## src/rtl/mem_access_unit_pkg.sv

```systemverilog
// Shared types, funct3 encodings, exception codes and lane helpers for the
// MEM-stage data-memory access unit.
package mem_pkg;

  typedef enum logic [1:0] {IDLE, REQ, DONE} state_t;

  localparam logic [2:0] F3_B  = 3'b000;
  localparam logic [2:0] F3_H  = 3'b001;
  localparam logic [2:0] F3_W  = 3'b010;
  localparam logic [2:0] F3_D  = 3'b011;
  localparam logic [2:0] F3_BU = 3'b100;
  localparam logic [2:0] F3_HU = 3'b101;
  localparam logic [2:0] F3_WU = 3'b110;

  localparam logic [1:0] EXC_NONE     = 2'b00;
  localparam logic [1:0] EXC_MISALIGN = 2'b01;
  localparam logic [1:0] EXC_TIMEOUT  = 2'b10;
  localparam logic [1:0] EXC_ILLEGAL  = 2'b11;

  // Byte-lane enables for an access of 2**size bytes at a doubleword offset.
  function automatic logic [7:0] byte_enables(input logic [1:0] size,
                                              input logic [2:0] offset);
    case (size)
      2'd0:    return 8'h01 << offset;
      2'd1:    return 8'h03 << offset;
      2'd2:    return 8'h0F << offset;
      default: return 8'hFF;
    endcase
  endfunction

  // Natural alignment check for an access of 2**size bytes.
  function automatic logic misaligned(input logic [1:0] size,
                                      input logic [2:0] offset);
    case (size)
      2'd0:    return 1'b0;
      2'd1:    return offset[0];
      2'd2:    return |offset[1:0];
      default: return |offset;
    endcase
  endfunction

endpackage

```

## src/rtl/mem_access_unit_if.sv

```systemverilog
// Data-memory bus between the access unit (master) and the memory (slave).
interface mem_access_unit_if;
  logic        req;
  logic        we;
  logic [63:0] addr;
  logic [7:0]  be;
  logic [63:0] wdata;
  logic        ack;
  logic [63:0] rdata;

  modport master (output req, we, addr, be, wdata, input ack, rdata);
  modport slave  (input req, we, addr, be, wdata, output ack, rdata);
endinterface

```

## src/rtl/mem_load_align.sv

```systemverilog
// Extracts the addressed bytes of a read doubleword and extends them to 64 bits.
module mem_load_align
  import mem_pkg::*;
(
  input  logic [63:0] rdata,
  input  logic [2:0]  offset,
  input  logic [2:0]  funct3,
  output logic [63:0] result
);

  logic [63:0] shifted;

  // Shift the addressed byte down to lane 0, then truncate and extend by width.
  always_comb begin
    shifted = rdata >> {offset, 3'b000};
    case (funct3)
      F3_B:    result = {{56{shifted[7]}},  shifted[7:0]};
      F3_H:    result = {{48{shifted[15]}}, shifted[15:0]};
      F3_W:    result = {{32{shifted[31]}}, shifted[31:0]};
      F3_BU:   result = {56'd0, shifted[7:0]};
      F3_HU:   result = {48'd0, shifted[15:0]};
      F3_WU:   result = {32'd0, shifted[31:0]};
      default: result = shifted;
    endcase
  end

endmodule

```

## src/rtl/mem_access_unit.sv

```systemverilog
// MEM-stage load/store engine: issues one aligned 64-bit bus access per memory
// instruction, extends load data and stalls the front of the pipe until retire.
module mem_access_unit
  import mem_pkg::*;
#(
  parameter int TIMEOUT_CYCLES = 255
) (
  input  logic                clk,
  input  logic                rst_n,
  input  logic                mem_v,
  input  logic                mem_load,
  input  logic                mem_store,
  input  logic [2:0]          mem_funct3,
  input  logic [63:0]         mem_alu_result,
  input  logic [63:0]         mem_sr2,
  input  logic                wb_stall,
  output logic                mem_stall,
  output logic                wb_mem_v,
  output logic [63:0]         wb_mem_result,
  output logic [1:0]          wb_mem_exc,
  output logic [63:0]         wb_mem_addr,
  mem_access_unit_if.master   dmem
);

  localparam int CNT_W = (TIMEOUT_CYCLES < 2) ? 1 : $clog2(TIMEOUT_CYCLES + 1);

  state_t             state;
  logic [CNT_W-1:0]   cnt;
  logic [2:0]         offset_q;
  logic [2:0]         funct3_q;
  logic               load_q;

  logic               op;
  logic [2:0]         a;
  logic               illegal;
  logic [1:0]         exc_in;
  logic [63:0]        load_data;

  assign op      = mem_v & (mem_load | mem_store);
  assign a       = mem_alu_result[2:0];
  assign illegal = (mem_load & mem_store) |
                   (mem_load & (mem_funct3 == 3'b111)) |
                   (mem_store & mem_funct3[2]);
  assign exc_in  = illegal ? EXC_ILLEGAL :
                   misaligned(mem_funct3[1:0], a) ? EXC_MISALIGN : EXC_NONE;

  mem_load_align u_align (
    .rdata  (dmem.rdata),
    .offset (offset_q),
    .funct3 (funct3_q),
    .result (load_data)
  );

  // Stall the front of the pipe while an access is being launched or is in flight.
  always_comb begin
    mem_stall = wb_stall;
    case (state)
      IDLE:    mem_stall = op | wb_stall;
      REQ:     mem_stall = 1'b1;
      default: mem_stall = wb_stall;
    endcase
  end

  // Access sequencer with registered bus and writeback outputs.
  always_ff @(posedge clk) begin
    if (!rst_n) begin
      state         <= IDLE;
      cnt           <= '0;
      offset_q      <= '0;
      funct3_q      <= '0;
      load_q        <= 1'b0;
      wb_mem_v      <= 1'b0;
      wb_mem_result <= '0;
      wb_mem_exc    <= EXC_NONE;
      wb_mem_addr   <= '0;
      dmem.req      <= 1'b0;
      dmem.we       <= 1'b0;
      dmem.addr     <= '0;
      dmem.be       <= '0;
      dmem.wdata    <= '0;
    end else begin
      case (state)
        IDLE: begin
          if (op && !wb_stall) begin
            wb_mem_addr <= mem_alu_result;
            offset_q    <= a;
            funct3_q    <= mem_funct3;
            load_q      <= mem_load;
            cnt         <= '0;
            if (exc_in == EXC_NONE) begin
              state      <= REQ;
              dmem.req   <= 1'b1;
              dmem.we    <= mem_store;
              dmem.addr  <= {mem_alu_result[63:3], 3'b000};
              dmem.be    <= byte_enables(mem_funct3[1:0], a);
              dmem.wdata <= mem_sr2 << {a, 3'b000};
            end else begin
              state         <= DONE;
              wb_mem_v      <= 1'b1;
              wb_mem_exc    <= exc_in;
              wb_mem_result <= '0;
            end
          end
        end
        REQ: begin
          if (dmem.ack) begin
            state         <= DONE;
            dmem.req      <= 1'b0;
            wb_mem_v      <= 1'b1;
            wb_mem_exc    <= EXC_NONE;
            wb_mem_result <= load_q ? load_data : '0;
          end else if (TIMEOUT_CYCLES != 0 &&
                       cnt == CNT_W'(TIMEOUT_CYCLES - 1)) begin
            state         <= DONE;
            dmem.req      <= 1'b0;
            wb_mem_v      <= 1'b1;
            wb_mem_exc    <= EXC_TIMEOUT;
            wb_mem_result <= '0;
          end else begin
            cnt <= cnt + CNT_W'(1);
          end
        end
        DONE: begin
          if (!wb_stall) begin
            state    <= IDLE;
            wb_mem_v <= 1'b0;
          end
        end
        default: state <= IDLE;
      endcase
    end
  end

endmodule

```

## src/flat_wrapper.sv

```systemverilog
// flat-port wrapper written by rule: the top's interface ports become plain ports
module mem_access_unit_flat import mem_pkg::*;
#(
  parameter int TIMEOUT_CYCLES = 255
)
  (clk, rst_n, mem_v, mem_load, mem_store, mem_funct3, mem_alu_result, mem_sr2, wb_stall, mem_stall, wb_mem_v, wb_mem_result, wb_mem_exc, wb_mem_addr, dmem_req, dmem_we, dmem_addr, dmem_be, dmem_wdata, dmem_ack, dmem_rdata);
  mem_access_unit_if dmem_i ();
  input  logic clk;
  input  logic rst_n;
  input  logic mem_v;
  input  logic mem_load;
  input  logic mem_store;
  input  logic [2:0] mem_funct3;
  input  logic [63:0] mem_alu_result;
  input  logic [63:0] mem_sr2;
  input  logic wb_stall;
  output logic mem_stall;
  output logic wb_mem_v;
  output logic [63:0] wb_mem_result;
  output logic [1:0] wb_mem_exc;
  output logic [63:0] wb_mem_addr;
  output wire logic [$bits(dmem_i.req)-1:0] dmem_req;
  output wire logic [$bits(dmem_i.we)-1:0] dmem_we;
  output wire logic [$bits(dmem_i.addr)-1:0] dmem_addr;
  output wire logic [$bits(dmem_i.be)-1:0] dmem_be;
  output wire logic [$bits(dmem_i.wdata)-1:0] dmem_wdata;
  input wire logic [$bits(dmem_i.ack)-1:0] dmem_ack;
  input wire logic [$bits(dmem_i.rdata)-1:0] dmem_rdata;
  assign dmem_req = dmem_i.req;
  assign dmem_we = dmem_i.we;
  assign dmem_addr = dmem_i.addr;
  assign dmem_be = dmem_i.be;
  assign dmem_wdata = dmem_i.wdata;
  assign dmem_i.ack = dmem_ack;
  assign dmem_i.rdata = dmem_rdata;
  mem_access_unit #(.TIMEOUT_CYCLES(TIMEOUT_CYCLES)) u_core (.clk(clk), .rst_n(rst_n), .mem_v(mem_v), .mem_load(mem_load), .mem_store(mem_store), .mem_funct3(mem_funct3), .mem_alu_result(mem_alu_result), .mem_sr2(mem_sr2), .wb_stall(wb_stall), .mem_stall(mem_stall), .wb_mem_v(wb_mem_v), .wb_mem_result(wb_mem_result), .wb_mem_exc(wb_mem_exc), .wb_mem_addr(wb_mem_addr), .dmem(dmem_i));
endmodule
```

## config.mk

```make
export PLATFORM = asap7
export DESIGN_NAME = mem_access_unit_flat
export DESIGN_NICKNAME = d
export VERILOG_FILES = /design/src/rtl/mem_access_unit_pkg.sv /design/src/rtl/mem_access_unit_if.sv /design/src/rtl/mem_load_align.sv /design/src/rtl/mem_access_unit.sv /design/src/flat_wrapper.sv
export SDC_FILE = /design/constraint.sdc
export NUM_CORES = 1
export LEC_CHECK = 0
export BUFFER_PORTS_ARGS = -buffer_cell BUFx4_ASAP7_75t_R
export CAP_MARGIN = 25
export CORE_MARGIN = 1.2
export CORE_UTILIZATION = 50
export CORNER = BC
export CTS_BUF_LIST = BUFx8_ASAP7_75t_R BUFx16f_ASAP7_75t_R
export CTS_CLUSTER_DIAMETER = 30
export CTS_CLUSTER_SIZE = 30
export DETAILED_ROUTE_END_ITERATION = 8
export PLACE_DENSITY = 0.85
export SYNTH_ARGS = -nofsm -noshare
export SYNTH_HDL_FRONTEND = slang
export SYNTH_SLANG_ARGS = --single-unit
```

## constraint.sdc

```tcl
# times in ps, capacitances in fF
create_clock -name clk -period 320 [get_ports clk]
set_input_delay 16 -clock clk [delete_from_list [all_inputs] [get_ports clk]]
set_output_delay 16 -clock clk [all_outputs]
set_load 10 [all_outputs]
```

==> flow_summary.toml, run 1 <==
[hold_path]
min_to = "u_core.dmem.wdata[36]$_SDFFE_PN0P_"
hold_depth = 5
hold_start = "mem_sr2[36]"
hold_path_class = "in2reg"

[power_and_ir_drop]
power.total_mw = 3.260
power.internal_mw = 2.197
clockPowerShare_pct = 24.6
pwr-share-seq_pct = 43.0
sw_frac_of_total_pct = 32.59
power_density_nw_per_um2 = 11250
leakagePower_nw = 199.2
pwr-share-comb_pct = 32.4
peakVddDrop_v = 0.009880
power.switching_mw = 1.062

[setup_path]
cp-end-kind = "register"
crit_fanout = 126
startpoint = "u_core.state[1]$_SDFFE_PN0P_"
ff2ff_setup_slack_ps = 25
r2r-start = "u_core.state[1]$_SDFFE_PN0P_"
crit_type = "reg2reg"
startpoint_type = "register"
required_ps = 369
cp.arrival_ps = 344
rr_worst_depth = 7
reg2reg_to = "u_core.dmem.wdata[28]$_SDFFE_PN0P_"

[placed_design]
post-dp-hpwl_um = 5258
portBuffers = 468
place_inst = 2452
gp_congestion = 0.6000

[timing]
hold_viol_final = 0
slew_headroom_pct = 46.28
setup_violations = 0
skew_ps = 6.040
worst_slew_pin_slew_ps = 171.9
maxSlewViolCount = 0
fmax_mhz = 3388
min_period_ps = 295.2
fin_crit_sh_pct = 92.24
rsz0062_at_grt = "false"
tns_ps = 0

[job]
cap_viol_max_count = 0

[die]
fp-row-count = 79
core_um2 = 460.7
initial_core_util_pct = 51.08
io_pins = 472
die_width_um = 24.09
die_h_um = 24.09
die_area_um2 = 580.5

[global_route]
grt_usage_pct = 13.58
first_global_vias = 17850
grt_max_degree = 127
overflow = 0
grt_pass1_wl_um = 10220

[logic_synthesis]
ys_async_sr_fraction_pct = 0
synth_area_leader_cell = "DFFHQNx1"
synth_flop_cell = "DFFHQNx1"
yosysSeqAreaShare_pct = 34.70
syn_inst = 1970
syn-cell-area_um2 = 235.3
yosysMostFrequentCell = "INVx1"
synth_top_area_share_pct = 34.70
ys_warn_count = 1
synth_cell_type_count = 36
syn_avg_cell_area_um2 = 0.1195
synthTopCellsByArea = "DFFHQNx1 (35%), OA211x2 (13%), INVx1 (6.2%)"
synth-seq-cells = 280
synth_common_cells = "INVx1 (332), DFFHQNx1 (280), OA211x2 (271), BUFx2 (149), OR2x2 (141)"

[clock_network]
cts_resized = 0
clkTransAtPathRegs_ps = 27
clock_latency_ps = 64
cts_tree = "done"
clockBufferDepth = 3
cts_root_buf = "BUFx8"
clock-sinks = 280
h-tree-depth = 1
numCtsBuffers = 13

[final_layout]
syn2layout_area_growth_pct = 23.12
final_cells = 2587
diodes = 0
drive_above_1_share_pct = 50.84
fillers = 2194
nets = 2630

[routing]
firstDrtPassIters = 4
vias = 20370
viasPerCell = 7.872
postRouteAntennaNets = 0
wl_per_cell_um = 2.682
wirelength_um = 6939
drt_iter0_markers = 626
drc = 0

[outcome]
outcome = "finished clean"
[how the worst max path moves through the flow]
stage	endpoint	depth (start not counted)	slack, ps
after floorplan	u_core.wb_mem_result[27]$_SDFFE_PN0P_	9	98
after detailed placement	u_core.wb_mem_result[48]$_SDFFE_PN0P_	8	46
after global placement	u_core.wb_mem_result[41]$_SDFFE_PN0P_	8	50
after CTS	u_core.wb_mem_result[24]$_SDFFE_PN0P_	8	41
final	u_core.dmem.wdata[28]$_SDFFE_PN0P_	7	25
after global routing	u_core.wb_mem_result[25]$_SDFFE_PN0P_	8	25
[stage by stage]
step	setup WS, ps	hold slack, ps	util, %	instance area (µm²)
finish	24.82	0.2911	62.88	289.7
floorplan	98.45	27.08	-	235.4
detailed placement	46.45	35.44	60.05	276.7
global route	24.83	0.1665	62.88	289.7
global placement	49.84	35.03	60.05	276.7
CTS	40.69	0.08138	62.77	289.2
[power by group through the flow]
stage | clock network [mW] | registers (mW) | logic (mW)
final | 0.801 | 1.40 | 1.06
after detailed placement | 0 | 1.45 | 1.01
after global routing | 0.836 | 1.40 | 1.08
after global placement | 0 | 1.45 | 1.00
after CTS | 0.803 | 1.41 | 1.04
after floorplan | 0 | 1.45 | 0.787
[cell families (layout without fill, tap and decap cells)]
kind of cell,count (synthesis),in the layout,synth area share [%]
other,1,3,0.01859
AND/OR/NAND/NOR,498,498,18.95
XOR/XNOR,4,4,0.2726
flip-flops,280,280,34.70
AO/OA/AOI/OAI,666,666,33.25
buffers and inverters,521,978,12.81
[registers in the layout (all words and copies together) (netlist names)]
register              flops
u_core.dmem.wdata        64
u_core.wb_mem_result     64
u_core.wb_mem_addr       62
u_core.dmem.addr         61
u_core.cnt                8
u_core.dmem.be            8
u_core.funct3_q           3
u_core.offset_q           2
u_core.state              2
u_core.wb_mem_exc         2
u_core.dmem.req           1
u_core.dmem.we            1
u_core.load_q             1
u_core.wb_mem_v           1
[placed cells by master, fill, tap and decap left out, types with 5 or more instances in the layout]
| master | synthesis | layout |
|---|---|---|
| AND2x2 | 96 | 96 |
| AND3x1 | 31 | 31 |
| AND4x1 | 37 | 37 |
| AO211x2 | 6 | 6 |
| AO21x1 | 121 | 121 |
| AO22x1 | 25 | 25 |
| AOI211x1 | 18 | 18 |
| AOI21x1 | 66 | 66 |
| AOI221x1 | 7 | 7 |
| AOI22x1 | 12 | 12 |
| BUFx16f | 0 | 10 |
| BUFx2 | 149 | 119 |
| BUFx3 | 26 | 31 |
| BUFx4 | 0 | 468 |
| BUFx6f | 5 | 8 |
| DFFHQNx1 | 280 | 279 |
| INVx1 | 332 | 333 |
| NAND2x1 | 122 | 122 |
| NOR2x1 | 5 | 5 |
| OA211x2 | 271 | 271 |
| OA21x2 | 56 | 56 |
| OA22x2 | 9 | 9 |
| OAI21x1 | 17 | 17 |
| OAI22x1 | 55 | 55 |
| OR2x2 | 141 | 141 |
| OR3x1 | 49 | 48 |
| OR4x1 | 12 | 12 |
[layout make-up]
type | count | area [µm²] | area share, %
Clock buffer | 13 | 3.732 | 1.288
Clock inverter | 3 | 0.6269 | 0.2164
Inverter | 335 | 14.70 | 5.073
Multi-Input combinational cell | 1168 | 123.5 | 42.63
Sequential cell | 280 | 81.66 | 28.19
Tap cell | 158 | 4.607 | 1.590
Tie cell | 3 | 0.1312 | 0.04529
Timing Repair Buffer | 627 | 60.75 | 20.97
[metal layers]
| layer | GRT usage, % | vias up | wire, µm |
|---|---|---|---|
| M1 | - | 7558 | - |
| M2 | 28.78 | 10700 | 2174 |
| M3 | 28.67 | 1745 | 3463 |
| M4 | 4.220 | 368 | 897 |
| M5 | 4.343 | 0 | 404 |
| M6 | 0 | 0 | 0 |
| M7 | 0 | - | 0 |
[worst max-delay path, cell delays in order, from the launching register on]
cell	delay, ps
DFFHQNx1	57
NAND2x1	15
OR3x2	45
INVx2	21
NAND2x2	10
BUFx24	23
OR3x1	43
AOI21x1	10
[timing repair]
item,CTS,global route
setup buffers,0,0
hold buffers,112,7
hold endpoints to repair,174,7
setup endpoints to repair,0,0
Note: power is estimated with default switching activity, not from simulation.
==> run 2: changes to the inputs <==
Settings changed: ABC_AREA from default to 1, PLACE_DENSITY 0.85 to 0.84.
==> run 2 against run 1 <==
Count of clock-buffer cells in the layout did not move. Critical path depth fell by 4. Critical path type is now reg2out. Maximum frequency rose by 3.9%. Global-route usage rose by 0.38 points. Register-to-register slack improved by 14 ps. Utilization rose by 1.6 points. Clock skew fell by 1.7 ps. Non-clock buffer count rose by 105. Largest cell class unchanged. Highest routed layer unchanged. Sequential share of layout area fell by 1.4 points.
==> flow_summary.toml, run 2 <==
[die]
die_h_um = 24.31
io_pins = 472
die_width_um = 24.31
core_um2 = 472.4
die_area_um2 = 591.2
fp-row-count = 80
initial_core_util_pct = 50.83

[outcome]
outcome = "finished clean"

[timing]
fin_crit_sh_pct = 88.79
finalWorstSetupSlack_ps = 35.87
fmax_mhz = 3520
setup_violations = 0
tns_ps = 0
min_period_ps = 284.1
hold_viol_final = 0
skew_ps = 4.364
maxSlewViolCount = 0
rsz0062_at_grt = "false"
slew_headroom_pct = 39.86
worst_slew_pin_slew_ps = 192.4

[placed_design]
portBuffers = 468
place_inst = 2569
gp_congestion = 0.5919
post-dp-hpwl_um = 5195
dp_slack_ps = 44.55

[setup_path]
crit_buf_inv = 3
cp.arrival_ps = 268
crit_type = "reg2out"
required_ps = 304
cp-end-kind = "primary output"
max_stage_delay_ps = 73
r2r-start = "u_core.state[1]$_SDFFE_PN0P_"
crit_fanout = 39
cp_cell_sequence = "INVx2 > BUFx3 > BUFx4"
startpoint = "u_core.offset_q[1]$_SDFFE_PN0P_"
cpMaxStageDelayCell = "DFFHQNx2"
startpoint_type = "register"
path_delay_family = "buffers and inverters"

[power_and_ir_drop]
power.switching_mw = 1.131
sw_frac_of_total_pct = 34.23
power.total_mw = 3.304
power.internal_mw = 2.173
pwr-share-comb_pct = 33.2
clockPowerShare_pct = 24.0
peakVddDrop_v = 0.006438
power_density_nw_per_um2 = 10850
pwr-share-seq_pct = 42.8
leakagePower_nw = 207.2

[routing]
drc = 0
wl_m2_um = 2186
viasPerCell = 7.461
postRouteAntennaNets = 0
wirelength_um = 7149
dr.max_layer_used = "M5"
drt_iter0_markers = 417
wl_per_cell_um = 2.549
m3_length_um = 3492
dr_wl_m4_um = 1014
firstDrtPassIters = 4
vias = 20930

[logic_synthesis]
synth_top_area_share_pct = 34.00
synth-seq-cells = 280
synth_area_leader_cell = "DFFHQNx1"
yosysMostFrequentCell = "INVx1"
ys_async_sr_fraction_pct = 0
synthTopCellsByArea = "DFFHQNx1 (34%), OA21x2 (12%), OAI21x1 (8.5%)"
yosysSeqAreaShare_pct = 34.00
synth_flop_cell = "DFFHQNx1"
synth_cell_type_count = 35
synth_common_cells = "INVx1 (346), DFFHQNx1 (280), OA21x2 (278), AO21x1 (189), OAI21x1 (174)"
syn_avg_cell_area_um2 = 0.1162
syn_inst = 2066
syn-cell-area_um2 = 240.1
ys_warn_count = 1

[final_layout]
syn2layout_area_growth_pct = 26.85
fillers = 2166
layout_commonest_cell = "BUFx4"
regArea_um2 = 81.68
final_cells = 2805
diodes = 0
drive_above_1_share_pct = 44.46
nets = 2846
final_cell_mix = "BUFx4 (468), INVx1 (347), OA21x2 (278), DFFHQNx1 (278), BUFx2 (220)"
multi_input_area_um2 = 129.8
largest_registers = "u_core.dmem.wdata: 64 flops, u_core.wb_mem_result: 64 flops, u_core.wb_mem_addr: 62 flops"

[global_route]
grt_pass1_wl_um = 10660
overflow = 0
first_global_vias = 19650
grt_usage_pct = 13.96
grt_max_degree = 75

[clock_network]
cts_tree = "done"
cts_root_buf = "BUFx8"
cts_setup_buffers = 0
cts_resized = 0
clockBufferDepth = 3
numCtsBuffers = 13
clock-sinks = 280
h-tree-depth = 1
clock_latency_ps = 62
clkTransAtPathRegs_ps = 18
hold_buffers = 220

[job]
cap_viol_max_count = 0

[hold_path]
hold_start = "mem_sr2[49]"
hold_path_class = "in2reg"
==> run 2: cell count changes in the layout (fill, tap and decap cells not counted), sizes merged, moves of 26 or more <==
| cell | previous run | this run |
|---|---|---|
| OAI22 | 55 | 15 |
| AND3 | 31 | 87 |
| AOI21 | 66 | 141 |
| NOR2 | 5 | 88 |
| OR2 | 141 | 8 |
| OA21 | 56 | 278 |
| NAND2 | 123 | 97 |
| OR3 | 49 | 3 |
| AO21 | 123 | 189 |
| AND4 | 37 | 3 |
| OA211 | 271 | 21 |
| OAI21 | 17 | 174 |
| BUF | 640 | 745 |
==> run 2: logic make-up after synthesis <==
kind of cell	after synthesis	synth area share [%]
AO/OA/AOI/OAI	864	38.90
XOR/XNOR	5	0.3339
other	1	0.01821
buffers and inverters	521	12.00
flip-flops	280	34.00
AND/OR/NAND/NOR	395	14.74
==> run 2: layout make-up <==
type                       count  share of cell area [%]
timing repair buffer         732                   22.53
clock inverter                 3                  0.1723
sequential                   280                   26.81
clock buffer                  13                   1.225
tie                            3                 0.04308
multi-input combinational   1264                   42.62
tap                          160                   1.532
inverter                     350                   5.064
==> run 2: power by group through the flow <==
stage | clock [mW] | sequential [mW] | combinational, mW
after CTS | 0.790 | 1.41 | 1.09
after floorplan | 0 | 1.46 | 0.787
after detailed placement | 0 | 1.46 | 1.03
final | 0.794 | 1.41 | 1.10
after global placement | 0 | 1.46 | 1.02
after global routing | 0.821 | 1.41 | 1.13
==> run 2: metal layers <==
metal / vias up / global-route usage, %
M1: 7894 / -
M2: 10940 / 28.87
M3: 1723 / 29.20
M4: 372 / 5.387
M5: 0 / 4.621
M6: 0 / 0
M7: - / 0
==> run 2: worst reg2reg max path, stage delays in order, from the launching register on <==
cell and delay [ps]:
DFFHQNx1 55, INVx1 23, NOR2x1 27, NAND2x1 16
AO21x1 36, NAND3x2 34, BUFx3 47, OAI21x1 20
AOI21x1 10
==> run 2: per-stage QoR <==
step                util [%]  hold slack [ps]  instance area (µm²)
floorplan                  -            18.85                240.2
global placement       60.19            36.31                284.3
detailed placement     60.19            36.57                284.3
CTS                    64.48           0.3051                304.6
global route           64.48          0.08842                304.6
finish                 64.48            1.019                304.6
==> run 2: worst paths after layout <==
| check | end | slack (ps) | cells past startpoint |
|---|---|---|---|
| worst max-delay path | wb_mem_addr[1] | 36 | 3 |
| worst min-delay path | u_core.dmem.wdata[49]$_SDFFE_PN0P_ | 1 | 5 |
| worst max register to register | u_core.wb_mem_result[52]$_SDFFE_PN0P_ | 39 | 8 |
| worst min register to register | u_core.dmem.addr[61]$_SDFFE_PN0P_ | 37 | 1 |
